Note: the PDK is modified. The flow below ran on ASAP7 with modified .lib files, in which the cells' delays, pin capacitances and power were randomly rescaled. The results are therefore not those of the original ASAP7. The other PDK files (.lef, .gds, wire RC) are unchanged.

--- src/rtl/mem_access_ctrl.sv ---
// Memory access sequencer: arbitrates instruction fetch against data load/store,
// loads the MAR, waits out the RAM latency, then performs the single transfer.
module mem_access_ctrl #(
  parameter int ADDR_W  = 8,
  parameter int DATA_W  = 16,
  parameter int RAM_LAT = 1
) (
  input  logic              clk,
  input  logic              rst,
  input  logic              fetch_req,
  input  logic [ADDR_W-1:0] fetch_addr,
  output logic              fetch_gnt,
  output logic              fetch_done,
  input  logic              data_req,
  input  logic              data_we,
  input  logic [ADDR_W-1:0] data_addr,
  input  logic [DATA_W-1:0] data_wdata,
  output logic              data_gnt,
  output logic              data_done,
  output logic [DATA_W-1:0] rdata,
  output logic              mar_write,
  output logic [DATA_W-1:0] mar_bus,
  input  logic [ADDR_W-1:0] mar_q,
  output logic              ram_we,
  output logic [DATA_W-1:0] ram_wdata,
  input  logic [DATA_W-1:0] ram_rdata,
  output logic              busy
);

  typedef enum logic [2:0] {ST_IDLE, ST_ADDR, ST_WAIT, ST_XFER, ST_DONE} state_e;
  typedef enum logic {SRC_FETCH, SRC_DATA} src_e;

  localparam int CNT_W = (RAM_LAT > 1) ? $clog2(RAM_LAT) : 1;

  state_e             state_q, state_d;
  src_e               last_q, last_d;
  src_e               sel_q, sel_d;
  logic [CNT_W-1:0]   cnt_q, cnt_d;
  logic [DATA_W-1:0]  rdata_q, rdata_d;
  logic [ADDR_W-1:0]  addr_q, addr_d;
  logic               we_q, we_d;
  logic [DATA_W-1:0]  wdata_q, wdata_d;

  // NOTE: sequential state uses non-blocking assignments so every register
  // samples its pre-edge inputs, independent of statement order.
  always_ff @(posedge clk) begin
    if (rst) begin
      state_q <= ST_IDLE;
      last_q  <= SRC_DATA;
      sel_q   <= SRC_FETCH;
      cnt_q   <= '0;
      rdata_q <= '0;
    end else begin
      state_q <= state_d;
      last_q  <= last_d;
      sel_q   <= sel_d;
      cnt_q   <= cnt_d;
      rdata_q <= rdata_d;
    end
  end

  // NOTE: the request payload is always re-latched before it is observed,
  // so these registers carry no reset.
  always_ff @(posedge clk) begin
    addr_q  <= addr_d;
    we_q    <= we_d;
    wdata_q <= wdata_d;
  end

  // NOTE: every variable gets a default first so no path infers a latch.
  always_comb begin
    state_d = state_q;
    last_d  = last_q;
    sel_d   = sel_q;
    cnt_d   = cnt_q;
    rdata_d = rdata_q;
    addr_d  = addr_q;
    we_d    = we_q;
    wdata_d = wdata_q;
    unique case (state_q)
      ST_IDLE: begin
        if (fetch_req || data_req) begin
          // On a tie, the requester not served last wins.
          if (fetch_req && (!data_req || last_q == SRC_DATA)) begin
            sel_d  = SRC_FETCH;
            addr_d = fetch_addr;
            we_d   = 1'b0;
          end else begin
            sel_d  = SRC_DATA;
            addr_d = data_addr;
            we_d   = data_we;
          end
          wdata_d = data_wdata;
          last_d  = sel_d;
          state_d = ST_ADDR;
        end
      end
      ST_ADDR: begin
        cnt_d   = CNT_W'(RAM_LAT - 1);
        state_d = ST_WAIT;
      end
      ST_WAIT: begin
        if (cnt_q == '0) state_d = ST_XFER;
        else             cnt_d   = cnt_q - CNT_W'(1);
      end
      ST_XFER: begin
        if (!we_q) rdata_d = ram_rdata;
        state_d = ST_DONE;
      end
      ST_DONE: state_d = ST_IDLE;
      default: state_d = ST_IDLE;
    endcase
  end

  always_comb begin
    fetch_gnt  = 1'b0;
    data_gnt   = 1'b0;
    fetch_done = 1'b0;
    data_done  = 1'b0;
    mar_write  = 1'b0;
    mar_bus    = '0;
    ram_we     = 1'b0;
    ram_wdata  = '0;
    unique case (state_q)
      ST_ADDR: begin
        mar_write = 1'b1;
        mar_bus   = DATA_W'(addr_q);
        fetch_gnt = (sel_q == SRC_FETCH);
        data_gnt  = (sel_q == SRC_DATA);
      end
      ST_XFER: begin
        ram_we    = we_q;
        ram_wdata = we_q ? wdata_q : '0;
      end
      ST_DONE: begin
        fetch_done = (sel_q == SRC_FETCH);
        data_done  = (sel_q == SRC_DATA);
      end
      default: ;
    endcase
  end

  assign rdata = rdata_q;
  assign busy  = (state_q != ST_IDLE);

  // The MAR must hold the latched address for the whole wait window.
  mar_tracks_addr: assert property (@(posedge clk) disable iff (rst)
    (state_q == ST_WAIT) |-> (mar_q == addr_q));

endmodule

--- config.mk ---
export PLATFORM = asap7
export DESIGN_NAME = mem_access_ctrl
export DESIGN_NICKNAME = d
export VERILOG_FILES = /design/src/rtl/mem_access_ctrl.sv
export SDC_FILE = /design/constraint.sdc
export NUM_CORES = 1
export LEC_CHECK = 0
export BUFFER_PORTS_ARGS = -buffer_cell BUFx2_ASAP7_75t_R
export CORE_MARGIN = 2
export CORE_UTILIZATION = 40
export CORNER = WC
export CTS_BUF_LIST = BUFx8_ASAP7_75t_R
export CTS_CLUSTER_DIAMETER = 30
export DETAILED_ROUTE_END_ITERATION = 10
export PLACE_DENSITY = 0.69
export RECOVER_POWER = 100
export SLEW_MARGIN = 10
export SYNTH_ARGS = -nofsm -noshare
export SYNTH_HDL_FRONTEND = slang
export SYNTH_SLANG_ARGS = --single-unit
export WC_NLDM_LIB_FILES = /design/modified/asap7sc7p5t_AO_RVT_SS_nldm_211120.lib /design/modified/asap7sc7p5t_INVBUF_RVT_SS_nldm_220122.lib /design/modified/asap7sc7p5t_OA_RVT_SS_nldm_211120.lib /design/modified/asap7sc7p5t_SIMPLE_RVT_SS_nldm_211120.lib /design/modified/asap7sc7p5t_SEQ_RVT_SS_nldm_220123.lib
--- constraint.sdc ---
# times in ps, capacitances in fF
create_clock -name clk -period 360 [get_ports clk]
set_input_delay 54 -clock clk [delete_from_list [all_inputs] [get_ports clk]]
set_output_delay 54 -clock clk [all_outputs]
set_load 5 [all_outputs]
--- asap7_excerpts/config.mk ---
# From asap7/config.mk (excerpt)
# The design's config.mk overrides what is set with ?=.
export DONT_USE_CELLS          = *x1p*_ASAP7* *xp*_ASAP7*
export DONT_USE_CELLS          += SDF* ICG*
export IO_PLACER_H             ?= M4
export IO_PLACER_V             ?= M5
export PLACE_DENSITY ?= 0.60
export MIN_ROUTING_LAYER       ?= M2
export MIN_CLK_ROUTING_LAYER   ?= M4
export MAX_ROUTING_LAYER       ?= M7
--- asap7_excerpts/tech.lef ---
# From asap7/lef/asap7_tech_1x_201209.lef (excerpt)
LAYER M2
  TYPE ROUTING ;
  DIRECTION HORIZONTAL ;
  WIDTH 0.018 ;
  PITCH 0.045 0.036 ;
END M2
LAYER M3
  TYPE ROUTING ;
  DIRECTION VERTICAL ;
  PITCH 0.036 ;
  WIDTH 0.018 ;
END M3
LAYER M4
  TYPE ROUTING ;
  DIRECTION HORIZONTAL ;
  PITCH 0.048 ;
  WIDTH 0.024 ;
END M4
LAYER M5
  TYPE ROUTING ;
  DIRECTION VERTICAL ;
  PITCH 0.048 ;
  WIDTH 0.024 ;
END M5
LAYER M6
  TYPE ROUTING ;
  DIRECTION HORIZONTAL ;
  PITCH 0.064 ;
  WIDTH 0.032 ;
END M6
LAYER M7
  TYPE ROUTING ;
  DIRECTION VERTICAL ;
  PITCH 0.064 ;
  WIDTH 0.032 ;
  TYPE ROUTING ;
  DIRECTION VERTICAL ;
END M7
# From asap7/lef/asap7sc7p5t_28_R_1x_220121a.lef (excerpt)
SITE asap7sc7p5t
  CLASS CORE ;
  SIZE 0.054 BY 0.270 ;
END asap7sc7p5t
--- asap7_excerpts/setRC.tcl ---
# From asap7/setRC.tcl (excerpt)
# Resistance in kohm and capacitance in fF, per um of wire. Final timing uses extracted values instead.
set_layer_rc -layer M2 -resistance 4.62311E-02 -capacitance 1.84542E-01
set_layer_rc -layer M3 -resistance 3.63251E-02 -capacitance 1.53955E-01
set_layer_rc -layer M4 -resistance 2.03083E-02 -capacitance 1.89434E-01
set_layer_rc -layer M5 -resistance 1.93005E-02 -capacitance 1.71593E-01
set_layer_rc -layer M6 -resistance 1.18619E-02 -capacitance 1.76146E-01
set_layer_rc -layer M7 -resistance 1.25311E-02 -capacitance 1.47030E-01
set_wire_rc -signal -resistance 3.23151E-02 -capacitance 1.73323E-01
set_wire_rc -clock -resistance 5.13971E-02 -capacitance 1.44549E-01
--- asap7_excerpts/modified/cells.lib ---
/* modified .lib: these are not the original PDK's values */
/* Excerpt of the modified library that the flow read. It holds, for a selection of cell families,
   the type with the most instances after synthesis of the first run. Some cells of the worst setup
   path after layout of the first run are included. Delay tables are given for some arcs of that
   path, cut to the rows and columns near its slews and loads. The other tables are samples, cut to
   their first index points. Units and nominal conditions, the same in each file, are given once.
   Everything else is left out. */
/* /design/modified/asap7sc7p5t_AO_RVT_SS_nldm_211120.lib (modified) */
library (asap7sc7p5t_AO_RVT_SS_nldm_211120) {
  delay_model : table_lookup;
  capacitive_load_unit (1,ff);
  leakage_power_unit : "1pW";
  time_unit : "1ps";
  voltage_unit : "1V";
  nom_voltage : 0.63;
  lu_table_template (delay_template_7x7_x1) {
    variable_1 : input_net_transition;
    variable_2 : total_output_net_capacitance;
  }
  power_lut_template (power_template_7x7_x1) {
    variable_1 : input_transition_time;
    variable_2 : total_output_net_capacitance;
  }
  cell (AO21x1_ASAP7_75t_R) {
    area : 0.08748;
    leakage_power () {
      value : 2026.37;
    }
    pin (Y) {
      direction : output;
      function : "(A1 * A2) + (B)";
      timing () {
        related_pin : "A1";
        timing_sense : positive_unate;
        timing_type : combinational;
        cell_rise (delay_template_7x7_x1) {
          index_1 ("5, 10, 20");
          index_2 ("0.72, 1.44, 2.88");
          values ( \
            "22.0774, 26.7753, 35.4307", \
            "23.2071, 27.9078, 36.562", \
            "25.3922, 30.0623, 38.7193" \
          );
        }
      }
      internal_power () {
        related_pin : "B";
        when : "(!A1 * !A2)";
        rise_power (power_template_7x7_x1) {
          index_1 ("5, 10");
          index_2 ("0.72, 1.44");
          values ( \
            "0.0957782, 0.0989202", \
            "0.0930038, 0.0962674" \
          );
        }
      }
    }
    pin (A1) {
      direction : input;
      capacitance : 0.44762;
    }
    pin (A2) {
      direction : input;
      capacitance : 0.459579;
    }
    pin (B) {
      direction : input;
      capacitance : 0.460353;
    }
  }
}
/* /design/modified/asap7sc7p5t_INVBUF_RVT_SS_nldm_220122.lib (modified) */
library (asap7sc7p5t_INVBUF_RVT_SS_nldm_211120) {
  lu_table_template (delay_template_7x7_x1) {
    variable_1 : input_net_transition;
    variable_2 : total_output_net_capacitance;
  }
  power_lut_template (power_template_7x7_x1) {
    variable_1 : input_transition_time;
    variable_2 : total_output_net_capacitance;
  }
  cell (BUFx3_ASAP7_75t_R) {
    area : 0.08748;
    leakage_power () {
      value : 2574.25;
    }
    pin (Y) {
      direction : output;
      function : "A";
      internal_power () {
        related_pin : "A";
        rise_power (power_template_7x7_x1) {
          index_1 ("5, 10, 20");
          index_2 ("1.44, 2.88");
          values ( \
            "0.252447, 0.262353", \
            "0.249245, 0.258449", \
            "0.242958, 0.250565" \
          );
        }
      }
    }
    pin (A) {
      direction : input;
      capacitance : 0.476043;
    }
  }
  cell (BUFx6f_ASAP7_75t_R) {
    area : 0.1458;
    pin (Y) {
      direction : output;
      function : "A";
      timing () {
        related_pin : "A";
        timing_sense : positive_unate;
        timing_type : combinational;
        cell_rise (delay_template_7x7_x1) {
          index_1 ("20, 40, 80");
          index_2 ("2.88, 5.76, 11.52");
          values ( \
            "20.0895, 22.9818, 28.1128", \
            "25.1631, 28.0369, 33.2418", \
            "32.3117, 35.3353, 40.6141" \
          );
        }
        cell_fall (delay_template_7x7_x1) {
          index_1 ("10, 20, 40, 80");
          index_2 ("11.52, 23.04");
          values ( \
            "26.3546, 34.0583", \
            "29.1353, 36.8316", \
            "34.4284, 42.0972", \
            "42.6853, 50.5309" \
          );
        }
      }
    }
    pin (A) {
      direction : input;
      capacitance : 0.906584;
    }
  }
  cell (INVx1_ASAP7_75t_R) {
    area : 0.04374;
    leakage_power () {
      value : 664.729;
    }
    pin (Y) {
      direction : output;
      function : "!A";
    }
    pin (A) {
      direction : input;
      capacitance : 0.491951;
    }
  }
  cell (INVx2_ASAP7_75t_R) {
    area : 0.05832;
    pin (Y) {
      direction : output;
      function : "!A";
      timing () {
        related_pin : "A";
        timing_sense : negative_unate;
        timing_type : combinational;
        cell_fall (delay_template_7x7_x1) {
          index_1 ("20, 40, 80");
          index_2 ("1.44, 2.88");
          values ( \
            "17.8633, 23.6822", \
            "24.0931, 32.194", \
            "32.5239, 44.0356" \
          );
        }
      }
    }
    pin (A) {
      direction : input;
      capacitance : 0.942956;
    }
  }
}
/* /design/modified/asap7sc7p5t_OA_RVT_SS_nldm_211120.lib (modified) */
library (asap7sc7p5t_OA_RVT_SS_nldm_211120) {
  lu_table_template (delay_template_7x7_x1) {
    variable_1 : input_net_transition;
    variable_2 : total_output_net_capacitance;
  }
  cell (OA211x2_ASAP7_75t_R) {
    area : 0.11664;
    leakage_power () {
      value : 2065.14;
    }
    pin (Y) {
      direction : output;
      function : "(A1 * B * C) + (A2 * B * C)";
      timing () {
        related_pin : "A1";
        timing_sense : positive_unate;
        timing_type : combinational;
        cell_rise (delay_template_7x7_x1) {
          index_1 ("5, 10");
          index_2 ("1.44, 2.88, 5.76");
          values ( \
            "37.4556, 43.9148, 54.7271", \
            "38.8292, 45.2726, 56.098" \
          );
        }
      }
    }
    pin (A1) {
      direction : input;
      capacitance : 0.362014;
    }
    pin (A2) {
      direction : input;
      capacitance : 0.385122;
    }
    pin (B) {
      direction : input;
      capacitance : 0.291954;
    }
    pin (C) {
      direction : input;
      capacitance : 0.300125;
    }
  }
}
/* /design/modified/asap7sc7p5t_SIMPLE_RVT_SS_nldm_211120.lib (modified) */
library (asap7sc7p5t_SIMPLE_RVT_SS_nldm_211120) {
  lu_table_template (delay_template_7x7_x1) {
    variable_1 : input_net_transition;
    variable_2 : total_output_net_capacitance;
  }
  cell (AND2x2_ASAP7_75t_R) {
    area : 0.08748;
    leakage_power () {
      value : 2235.88;
    }
    pin (Y) {
      direction : output;
      function : "(A * B)";
      timing () {
        related_pin : "A";
        timing_sense : positive_unate;
        timing_type : combinational;
        cell_rise (delay_template_7x7_x1) {
          index_1 ("5, 10");
          index_2 ("1.44, 2.88");
          values ( \
            "26.6317, 31.9717", \
            "27.9737, 33.3111" \
          );
        }
      }
    }
    pin (A) {
      direction : input;
      capacitance : 0.304297;
    }
    pin (B) {
      direction : input;
      capacitance : 0.333464;
    }
  }
  cell (NAND2x2_ASAP7_75t_R) {
    area : 0.1458;
    leakage_power () {
      value : 1795.02;
    }
    pin (Y) {
      direction : output;
      function : "(!A) + (!B)";
      timing () {
        related_pin : "A";
        timing_sense : negative_unate;
        timing_type : combinational;
        cell_rise (delay_template_7x7_x1) {
          index_1 ("5, 10, 20");
          index_2 ("1.44, 2.88");
          values ( \
            "17.3754, 22.8993", \
            "19.2273, 24.8364", \
            "23.3824, 28.9343" \
          );
        }
      }
    }
    pin (A) {
      direction : input;
      capacitance : 1.57627;
    }
    pin (B) {
      direction : input;
      capacitance : 1.68164;
    }
  }
  cell (NOR2x2_ASAP7_75t_R) {
    area : 0.1458;
    leakage_power () {
      value : 4517.45;
    }
    pin (Y) {
      direction : output;
      function : "(!A * !B)";
      timing () {
        related_pin : "B";
        timing_sense : negative_unate;
        timing_type : combinational;
        cell_rise (delay_template_7x7_x1) {
          index_1 ("10, 20, 40");
          index_2 ("1.44, 2.88");
          values ( \
            "14.1868, 19.1423", \
            "17.1784, 22.1247", \
            "21.365, 27.8891" \
          );
        }
      }
    }
    pin (A) {
      direction : input;
      capacitance : 1.43;
    }
    pin (B) {
      direction : input;
      capacitance : 1.5225;
    }
  }
  cell (OR4x1_ASAP7_75t_R) {
    area : 0.10206;
    pin (Y) {
      direction : output;
      function : "(A) + (B) + (C) + (D)";
      timing () {
        related_pin : "B";
        timing_sense : positive_unate;
        timing_type : combinational;
        cell_fall (delay_template_7x7_x1) {
          index_1 ("20, 40");
          index_2 ("1.44, 2.88, 5.76");
          values ( \
            "46.302, 53.7676, 66.1383", \
            "49.2532, 56.7367, 69.1238" \
          );
        }
      }
    }
    pin (A) {
      direction : input;
      capacitance : 0.415491;
    }
    pin (B) {
      direction : input;
      capacitance : 0.38241;
    }
    pin (C) {
      direction : input;
      capacitance : 0.37939;
    }
    pin (D) {
      direction : input;
      capacitance : 0.39371;
    }
  }
  cell (OR5x1_ASAP7_75t_R) {
    area : 0.11664;
    leakage_power () {
      value : 1012.63;
    }
    pin (Y) {
      direction : output;
      function : "(A) + (B) + (C) + (D) + (E)";
    }
    pin (A) {
      direction : input;
      capacitance : 0.362293;
    }
    pin (B) {
      direction : input;
      capacitance : 0.326054;
    }
    pin (C) {
      direction : input;
      capacitance : 0.324896;
    }
    pin (D) {
      direction : input;
      capacitance : 0.325856;
    }
    pin (E) {
      direction : input;
      capacitance : 0.353752;
    }
  }
  cell (TIELOx1_ASAP7_75t_R) {
    area : 0.04374;
    leakage_power () {
      value : 1.69819;
    }
    pin (L) {
      direction : output;
      function : "0";
    }
  }
  cell (XOR2x2_ASAP7_75t_R) {
    area : 0.16038;
    leakage_power () {
      value : 5694.35;
    }
    pin (Y) {
      direction : output;
      function : "(A * !B) + (!A * B)";
      timing () {
        related_pin : "A";
        timing_sense : positive_unate;
        timing_type : combinational;
        when : "!B";
        cell_rise (delay_template_7x7_x1) {
          index_1 ("5, 10");
          index_2 ("1.44, 2.88");
          values ( \
            "25.9173, 30.7077", \
            "27.0601, 31.8402" \
          );
        }
      }
    }
    pin (A) {
      direction : input;
      capacitance : 0.83031;
    }
    pin (B) {
      direction : input;
      capacitance : 0.883133;
    }
  }
}
/* /design/modified/asap7sc7p5t_SEQ_RVT_SS_nldm_220123.lib (modified) */
library (asap7sc7p5t_SEQ_RVT_SS_nldm_220123) {
  lu_table_template (delay_template_7x7) {
    variable_1 : input_net_transition;
    variable_2 : total_output_net_capacitance;
  }
  power_lut_template (passive_power_template_7x1) {
    variable_1 : input_transition_time;
  }
  cell (DFFHQNx1_ASAP7_75t_R) {
    area : 0.2916;
    leakage_power () {
      value : 3872.34;
    }
    pin (QN) {
      direction : output;
      function : "IQN";
      timing () {
        related_pin : "CLK";
        timing_sense : non_unate;
        timing_type : rising_edge;
        cell_rise (delay_template_7x7) {
          index_1 ("5, 10, 20, 40");
          index_2 ("1.44, 2.88");
          values ( \
            "92.607, 107.747", \
            "94.7872, 109.934", \
            "99.2343, 114.375", \
            "107.46, 122.601" \
          );
        }
      }
    }
    pin (CLK) {
      direction : input;
      capacitance : 0.446638;
      internal_power () {
        when : "(!D * !QN)";
        fall_power (passive_power_template_7x1) {
          index_1 ("5, 10, 20");
          values ( \
            "0.491919, 0.489627, 0.485161" \
          );
        }
      }
    }
    pin (D) {
      direction : input;
      capacitance : 0.524726;
    }
    ff (IQN,IQNN) {
      clocked_on : "CLK";
      next_state : "!D";
    }
  }
}
The following results are with the modified .lib, not the original.
# Cells and area after synthesis of the first run, for the excerpt's cell types
# cell_type n area_um2
set synth_cell_usage {}
lappend synth_cell_usage {DFFHQNx1 46 13.414}
lappend synth_cell_usage {INVx1 32 1.400}
lappend synth_cell_usage {AO21x1 27 2.362}
lappend synth_cell_usage {BUFx3 23 2.012}
lappend synth_cell_usage {OA211x2 17 1.983}
lappend synth_cell_usage {OR5x1 16 1.866}
lappend synth_cell_usage {AND2x2 11 0.962}
lappend synth_cell_usage {NOR2x2 10 1.458}
lappend synth_cell_usage {BUFx6f 3 0.437}
lappend synth_cell_usage {OR4x1 2 0.204}
lappend synth_cell_usage {INVx2 2 0.117}
lappend synth_cell_usage {XOR2x2 1 0.160}
lappend synth_cell_usage {NAND2x2 1 0.146}
lappend synth_cell_usage {TIELOx1 1 0.044}
lappend synth_cell_usage {{other types (15)} 84 9.112}
lappend synth_cell_usage {total 276 35.677}

# Worst setup path after layout of the first run, arc by arc
# Extracted parasitics: loads include the wires, and delays are computed at the effective capacitance, not at the whole load.
dict set report layout_path_start {
  path_kind {reg2out}
  launch_clk_at_ps 50.0
}
# cell_type arc edge_in_out input_wire_delay_ps input_transition_ps load_cap_fF cell_delay_ps
set layout_path_arcs {}
lappend layout_path_arcs {DFFHQNx1 CLK->QN rise->rise 0.0 19.0 1.55 99.9}
lappend layout_path_arcs {INVx2 A->Y rise->fall 0.1 48.8 1.15 24.2}
lappend layout_path_arcs {OR4x1 B->Y fall->fall 0.1 24.1 3.36 56.3}
lappend layout_path_arcs {BUFx6f A->Y fall->fall 0.5 37.5 13.20 33.7}
lappend layout_path_arcs {NOR2x2 B->Y fall->rise 2.8 25.9 1.07 17.0}
lappend layout_path_arcs {BUFx6f A->Y rise->rise 0.1 23.9 5.38 23.2}
dict set report layout_path_end {
  arrival_ps 308.6
  t_required_ps 306.0
  setup_slack_ps -2.6
}

The following results are with the modified .lib, not the original.
==> summary.txt, run 1 <==
headroom to the max-slew limit = 59.0%
Setup CP Type = flop to output port
Hold Path Sink = wdata_q[12]
violated checks = negative setup slack
Sink Count = 46
vias in the first global route = 2618
Synth cell types = 29
Core Area = 85.8 µm²
asr flop ratio synth = 0%
max-cap violations = 0
TritonCTS clock tree = built
TritonRoute pass-1 iters = 3
TritonCTS Buffers = 5
num ports = 116
Area growth, synth to finish = 26.6%
flop-to-flop setup slack = 0.2 ps
Via-to-Cell Ratio = 6.17
Layout Nets = 417
register area share after synthesis = 37.6%
R2R depth = 6
final hold vios = 0
die width = 13.4 µm
# diodes = 0
H-tree depth = 2
DRT antenna net count = 0
flop and latch count out of synthesis = 46
status = complete, but fails checks
clk_skew = 2.05 ps
Tot GR Track Use = 5.62%
Worst Path Arrival = 309 ps
CTS root buf = BUFx8
Initial Util = 41.6%
Final Max Tran Viols = 0
fin worst setup slack = -2.62 ps
r2r startpoint = state_q[0]
Place WS = 14.9 ps
Ys Warns = 1
Syn Area/Cell = 0.129 µm²
M2 wire length = 295 µm
crit-path most repeated cell = BUFx6f
DR WL/cell = 2.02 µm
worst-path cell with the longest stage delay = DFFHQNx1
fmax = 2760 MHz
Hold Path Class = input port to flop
post-synthesis cell count = 276
Post-Route WL = 860 µm
Main synth FF type = DFFHQNx1
num rows = 34
Crit path largest cell delay = 100 ps
setup repair after global routing missed its margin = true
die area = 181 µm²
Critical Path RT = 306 ps
Final min period = 363 ps
period utilization = 101%
Max rail drop VDD = 2410 µV
largest net degree at the start of global routing = 21
routability cong. = 0.538
Mapped Area = 35.7 µm²
HP Start = data_wdata[12]
CTS Buffer Depth = 2
routed wl M4 = 98 µm
worst-path cell chain = INVx2 -> OR4x1 -> BUFx6f -> NOR2x2 -> BUFx6f
Lkg Pwr = 680 nW
Pwr Density = 8650 mW/mm²
CTS Hold Bufs = 0
critical path startpoint category = flop
Hold Path Stages = 2
Die Span Y = 13.4 µm
first-pass GRT wire length = 1310 µm
RR Endpoint = addr_q[5]
Post-DP HPWL = 659 µm
CP Capture Type = output port
worst-margin pin slew = 131 ps
drc violations = 0
grt total ovfl = 0
final setup fails = 9
Clk Latency, worst-skew pair = 50 ps
M3 WL = 367 µm
Reg clk slew, reported paths = 20 ps
PortBufs = 99
fraction of layout cells with a size suffix above 1 = 54.6%
DR iter-0 viols = 38
worst hold slack = 22.2 ps
crit path max fanout = 8
total vias in the final route = 2622
[cells in the mapped netlist (2+ instances only)]
cell      instances  area share, %
OR4x1             2           0.57
OA21x2           11            3.1
OR5x1            16            5.2
BUFx3            23            5.6
INVx1            32            3.9
BUFx6f            3            1.2
AO21x1           27            6.6
AND3x1           11            2.7
AOI21x1          16            5.2
DFFHQNx1         46             38
BUFx2            22            4.5
OA211x2          17            5.6
NOR2x2           10            4.1
AND2x2           11            2.7
INVx2             2           0.33
AND4x1            2           0.57
NOR2x1            6            1.5
OA31x2            8            4.9
[sequential cells by signal (all words and copies together), names as in the netlist]
signal   flops
addr_q       8
last_q       1
rdata       16
sel_q        1
state_q      3
wdata_q     16
we_q         1
[per-stage QoR]
step,util (%),power [W],instance area (µm²),instances,TNS [ps]
2_1_floorplan,-,0.000289,36.0,283,0
3_3_place_gp,48.6,0.000302,41.7,410,0
3_5_place_dp,48.6,0.000303,41.7,410,0
4_1_cts,50.9,0.000390,43.7,421,-7.14
5_1_grt,52.7,0.000405,45.2,425,-458
6_report,52.7,0.000391,45.2,425,-13.3
[final cells by class]
class / instances / area (µm²)
timing repair buffer: 114 / 9.94
clock buffer: 5 / 0.875
inverter: 35 / 1.63
clock inverter: 3 / 0.175
tie: 8 / 0.350
sequential: 46 / 13.4
fill: 511 / 40.6
tap: 68 / 1.98
multi-input combinational: 146 / 16.8
[layout by cell type, fill, tap and decap left out, types with 2 or more instances in the layout]
| master | count |
|---|---|
| BUFx2 | 72 |
| AND3x1 | 10 |
| TIELOx1 | 8 |
| OR4x1 | 2 |
| AND4x1 | 2 |
| AO21x1 | 27 |
| INVx1 | 31 |
| BUFx3 | 24 |
| OR5x1 | 16 |
| NAND2x1 | 2 |
| OA211x2 | 17 |
| AND2x2 | 11 |
| OA31x2 | 8 |
| BUFx4f | 3 |
| BUFx6f | 14 |
| OA21x2 | 11 |
| AND3x4 | 2 |
| DFFHQNx1 | 46 |
| INVx2 | 5 |
| AOI21x1 | 16 |
| BUFx8 | 5 |
| NOR2x2 | 15 |
[routing by layer]
metal | share of wire, % | up-vias | GRT usage, %
M4 | 11 | 75 | 3.38
M1 | - | 1070 | -
M6 | 0 | 0 | 0
M5 | 12 | 0 | 4.11
M2 | 34 | 1315 | 10.4
M7 | 0 | - | 0
M3 | 43 | 162 | 10.1
[cells by family after synthesis]
kind of cell    count (synthesis)  synth area share [%]
buf+inv                        84                  16.6
compound gates                 79                  25.5
other cells                     1                 0.123
flops                          46                  37.6
simple gates                   65                  19.8
xor+xnor                        1                 0.450
[worst max path at each step]
stage	startpoint	to	slack (ps)	cells after the start
after floorplan	state_q[2]	ram_we	11	5
after global placement	state_q[0]	addr_q[0]	18	4
after detailed placement	state_q[0]	addr_q[3]	15	4
after CTS	state_q[2]	ram_wdata[1]	-2	5
after global routing	state_q[2]	ram_wdata[11]	-16	5
final	state_q[2]	ram_wdata[11]	-3	5
[worst max-delay path: cells and delay by family, from the launching register on]
family / cells / cell delay [ps]
DFF: 1 / 100
buffers and inverters: 3 / 81
and+or+nand+nor: 2 / 73
[report_power, final]
group / internal, W / total, W / switching (W)
Sequential: 0.000170 / 0.000184 / 0.0000139
Combinational: 0.0000655 / 0.000124 / 0.0000576
Clock: 0.0000457 / 0.0000827 / 0.0000370
Total: 0.000281 / 0.000391 / 0.000109
[repair_timing]
action / in CTS / in global routing
gates resized for setup: 31 / 38
endpoints found under the setup margin: 29 / 37
setup buffers: 3 / 2
pin swaps: 2 / 3
gates cloned: 0 / 3
No activity file was read; power rests on OpenSTA's default activity.
==> run 2: changes to the inputs <==
--- a/config.mk
+++ b/config.mk
@@ -7,12 +7,13 @@
 export LEC_CHECK = 0
 export BUFFER_PORTS_ARGS = -buffer_cell BUFx2_ASAP7_75t_R
 export CORE_MARGIN = 2
-export CORE_UTILIZATION = 40
+export CORE_UTILIZATION = 51
 export CORNER = WC
 export CTS_BUF_LIST = BUFx8_ASAP7_75t_R
 export CTS_CLUSTER_DIAMETER = 30
 export DETAILED_ROUTE_END_ITERATION = 10
-export PLACE_DENSITY = 0.69
+export MAX_ROUTING_LAYER = M5
+export PLACE_DENSITY = 0.84
 export RECOVER_POWER = 100
 export SLEW_MARGIN = 10
 export SYNTH_ARGS = -nofsm -noshare
The following results are with the modified .lib, not the original.
==> summary.txt, run 2 (synthesis gave the netlist of run 1 again) <==
WP buf/inv = 4
H-tree depth = 2
worst-margin pin slew = 124 ps
status = complete, but fails checks
Via-to-Cell Ratio = 6.36
multi-input logic area = 17.0 µm²
worst-path cell chain = INVx2 -> OR4x1 -> BUFx6f -> INVx2 -> BUFx6f
worst hold slack = 23.2 ps
R2R depth = 5
# diodes = 0
DR WL/cell = 2.06 µm
Worst Path Arrival = 309 ps
TritonRoute pass-1 iters = 3
Pwr Density = 8570 mW/mm²
Hold Path Class = input port to flop
commonest non-fill, non-tap cell in the layout = BUFx2
fillcell total = 352
CTS root buf = BUFx8
clk_skew = 1.92 ps
placed insts = 402
grt total ovfl = 0
Post-Route WL = 858 µm
total vias in the final route = 2654
TritonCTS clock tree = built
DR iter-0 viols = 67
Critical Path RT = 306 ps
Max rail drop VDD = 2940 µV
RR Endpoint = addr_q[7]
HP Start = data_wdata[14]
max-cap violations = 0
post-layout util = 67.3%
Place WS = -3.46 ps
Initial Util = 53.3%
Layout Nets = 418
period utilization = 101%
num ports = 116
die area = 153 µm²
Tot GR Track Use = 8.37%
final setup fails = 9
worst-path cell with the longest stage delay = DFFHQNx1
largest net degree at the start of global routing = 20
fraction of layout cells with a size suffix above 1 = 54.9%
Final min period = 363 ps
Core Area = 66.9 µm²
r2r startpoint = state_q[0]
DRT antenna net count = 0
Final Max Tran Viols = 0
critical path startpoint category = flop
crit path max fanout = 8
die width = 12.4 µm
Setup CP Type = flop to output port
Lkg Pwr = 685 nW
TritonCTS Buffers = 5
first-pass GRT wire length = 1270 µm
PortBufs = 99
Sink Count = 46
Hold Path Sink = wdata_q[14]
Clk Latency, worst-skew pair = 50 ps
Hold Path Stages = 2
headroom to the max-slew limit = 61.3%
flop-to-flop setup slack = 26 ps
most frequent cells in the layout = 89 x BUFx2, 46 x DFFHQNx1, 32 x INVx1
Crit path max-delay family = buffers and inverters
fmax = 2760 MHz
vias in the first global route = 2584
CTS Hold Bufs = 0
fin worst setup slack = -2.65 ps
final cell count without fillers = 417
routability cong. = 0.592
Register Area = 13.4 µm²
CTS Buffer Depth = 2
Area growth, synth to finish = 26.3%
Die Span Y = 12.4 µm
CP Capture Type = output port
Post-DP HPWL = 649 µm
setup_tns = -9.06 ps
num rows = 30
setup repair after global routing missed its margin = true
drc violations = 0
violated checks = negative setup slack
Crit path largest cell delay = 99 ps
final hold vios = 0
Reg clk slew, reported paths = 19 ps
==> run 2: cell types whose count changed in the layout (fill, tap and decap cells not counted), sizes merged <==
cell | before | now
INV | 38 | 37
BUF | 119 | 120
NAND2 | 3 | 2
AND3 | 12 | 13
==> run 2: worst register-to-register path, stage delays in order (launching register included) <==
cell and delay [ps]:
DFFHQNx1 92, BUFx2 29, BUFx2 24, AND3x4 53, NAND2x2 55, OA31x2 60
==> run 2: worst max path at each step <==
stage	from	to	cells after the start
2_1_floorplan	state_q[2]	ram_we	5
3_3_place_gp	state_q[0]	fetch_gnt	4
3_5_place_dp	state_q[0]	fetch_gnt	4
4_1_cts	state_q[0]	ram_wdata[3]	5
5_1_grt	state_q[2]	ram_wdata[3]	5
6_report	state_q[2]	ram_we	5
==> run 2: layout make-up <==
class / count / area share [%]
clock inverters: 2 / 0.194
repair buffers: 115 / 22.2
tie cells: 8 / 0.776
clock buffers: 5 / 1.94
well taps: 60 / 3.88
inverters: 35 / 3.62
flip-flops and latches: 46 / 29.8
multi-input cells: 146 / 37.7
==> run 2: layer usage <==
metal	share of wire (%)	track usage, %	routed length [µm]
M6	0	-	0
M2	33	12.3	284
M7	0	-	0
M4	13	3.74	109
M3	43	11.5	366
M5	11	4.37	98
==> run 2: report_power, final <==
group	internal [W]	leakage, nW	switching [W]
Combinational	0.0000631	506	0.0000580
Clock	0.0000445	15.7	0.0000353
Sequential	0.000170	163	0.0000145
Total	0.000278	685	0.000108
==> run 2: repair_timing <==
item                                   4_1_cts  5_1_grt
pin swaps                                    0        2
gates resized for setup                     28       39
endpoints found under the hold margin        0        0
setup endpoints to repair                   29       28
setup buffers                                4        1
cloned                                       0        3
==> run 2: through the flow <==
stage / total power (W) / area [µm²]
global route: 0.000399 / 45.1
CTS: 0.000384 / 43.4
global placement: 0.000301 / 41.5
detailed placement: 0.000303 / 41.5
floorplan: 0.000289 / 36.0
finish: 0.000386 / 45.1
==> run 3: changes to the inputs <==
--- a/config.mk
+++ b/config.mk
@@ -19,4 +19,5 @@
 export SYNTH_ARGS = -nofsm -noshare
 export SYNTH_HDL_FRONTEND = slang
 export SYNTH_SLANG_ARGS = --single-unit
+export TNS_END_PERCENT = 50
 export WC_NLDM_LIB_FILES = /design/modified/asap7sc7p5t_AO_RVT_SS_nldm_211120.lib /design/modified/asap7sc7p5t_INVBUF_RVT_SS_nldm_220122.lib /design/modified/asap7sc7p5t_OA_RVT_SS_nldm_211120.lib /design/modified/asap7sc7p5t_SIMPLE_RVT_SS_nldm_211120.lib /design/modified/asap7sc7p5t_SEQ_RVT_SS_nldm_220123.lib
The following results are with the modified .lib, not the original.
==> summary.txt, run 3 (synthesis gave the netlist of run 1 again) <==
status = complete, but fails checks
violated checks = negative setup slack
setup_tns = -9.62 ps
most frequent cells in the layout = 78 x BUFx2, 46 x DFFHQNx1, 33 x INVx1
Worst Setup SP = state_q[2]
total vias in the final route = 2661
Clk Latency, worst-skew pair = 50 ps
crit path max fanout = 8
vias in the first global route = 2584
CTS Hold Bufs = 0
CTS root buf = BUFx8
Hold Path Class = input port to flop
TritonCTS clock tree = built
Final min period = 363 ps
# diodes = 0
drc violations = 0
num rows = 30
routability cong. = 0.592
WP buf/inv = 4
commonest non-fill, non-tap cell in the layout = BUFx2
final hold vios = 0
DR WL/cell = 2.04 µm
num ports = 116
critical path startpoint category = flop
M3 WL = 362 µm
routed wl M4 = 103 µm
fraction of layout cells with a size suffix above 1 = 54.5%
Via-to-Cell Ratio = 6.40
clk_skew = 2.07 ps
CP Capture Type = output port
setup repair after global routing missed its margin = true
fillcell total = 356
Sink Count = 46
Initial Util = 53.3%
max-cap violations = 0
TritonRoute pass-1 iters = 3
die width = 12.4 µm
Tot GR Track Use = 8.37%
Pwr Density = 8600 mW/mm²
Core Area = 66.9 µm²
grt total ovfl = 0
Final Max Tran Viols = 0
worst-path cell chain = INVx2 -> OR4x1 -> BUFx6f -> INVx2 -> BUFx6f
headroom to the max-slew limit = 62.4%
largest net degree at the start of global routing = 20
Post-Route WL = 850 µm
Lkg Pwr = 690 nW
DRT antenna net count = 0
worst hold slack = 23.1 ps
worst-margin pin slew = 120 ps
PortBufs = 99
M2 wire length = 288 µm
Die Span Y = 12.4 µm
die area = 153 µm²
TritonCTS Buffers = 5
Layout Nets = 417
CTS Buffer Depth = 2
HP Start = data_wdata[14]
Crit path max-delay family = buffers and inverters
fmax = 2760 MHz
Reg clk slew, reported paths = 19 ps
Register Area = 13.4 µm²
period utilization = 101%
Post-DP HPWL = 649 µm
Worst Path Arrival = 309 ps
Crit path largest cell delay = 99 ps
H-tree depth = 2
final setup fails = 10
worst-path cell with the longest stage delay = DFFHQNx1
fin worst setup slack = -2.75 ps
first-pass GRT wire length = 1270 µm
Critical Path RT = 306 ps
Max rail drop VDD = 2940 µV
DR iter-0 viols = 64
Area growth, synth to finish = 26.2%
r2r startpoint = state_q[0]
Setup CP Type = flop to output port
multi-input logic area = 16.8 µm²
[run 3: per-layer routing]
| metal | vias up | part of all wire [%] | track usage, % |
|---|---|---|---|
| M7 | - | 0 | - |
| M6 | 0 | 0 | - |
| M5 | 0 | 11 | 4.37 |
| M4 | 71 | 12 | 3.74 |
| M3 | 183 | 43 | 11.5 |
| M2 | 1339 | 34 | 12.3 |
| M1 | 1068 | - | - |
[run 3: final timing paths]
check                endpoint  slack (ps)  cells after the start
setup / recovery       ram_we          -3                      5
hold / removal    wdata_q[14]          23                      2
setup reg to reg    addr_q[7]          26                      5
hold reg to reg    state_q[2]         112                      3
[run 3: worst register-to-register path: cells and delay by family (launching register included)]
kind            cells  stage delay [ps]
flops               1               92
compound gates      1               59
simple gates        2              109
buf+inv             2               54
[run 3: cell type report]
type                       instances  share of cell area (%)
inverter                          35                    3.60
sequential                        46                    29.8
clock buffer                       5                    1.94
tie                                8                   0.777
multi-input combinational        145                    37.3
clock inverter                     2                   0.194
tap                               60                    3.89
timing repair buffer             115                    22.5
[run 3: per-stage QoR]
step | utilization (%) | area [µm²] | power [W] | setup WS, ps | cells
2_1_floorplan | - | 36.0 | 0.000289 | 10.8 | 283
3_3_place_gp | 62.0 | 41.5 | 0.000301 | 1.62 | 402
3_5_place_dp | 62.0 | 41.5 | 0.000303 | -3.46 | 402
4_1_cts | 64.9 | 43.4 | 0.000384 | -3.65 | 413
5_1_grt | 67.3 | 45.0 | 0.000399 | -10.7 | 416
6_report | 67.3 | 45.0 | 0.000387 | -2.75 | 416
[run 3: where the power goes]
| part | internal [W] | total [W] | switching (W) | leakage (nW) |
|---|---|---|---|---|
| combinational | 0.0000641 | 0.000122 | 0.0000577 | 511 |
| clock | 0.0000446 | 0.0000799 | 0.0000353 | 15.7 |
| sequential | 0.000170 | 0.000185 | 0.0000145 | 163 |
| total | 0.000279 | 0.000387 | 0.000108 | 690 |
[run 3: what timing repair did]
item | CTS | global route
setup buffers | 4 | 1
pin swaps | 0 | 2
resized for setup | 28 | 47
endpoints found under the setup margin | 29 | 28
gates cloned | 0 | 2
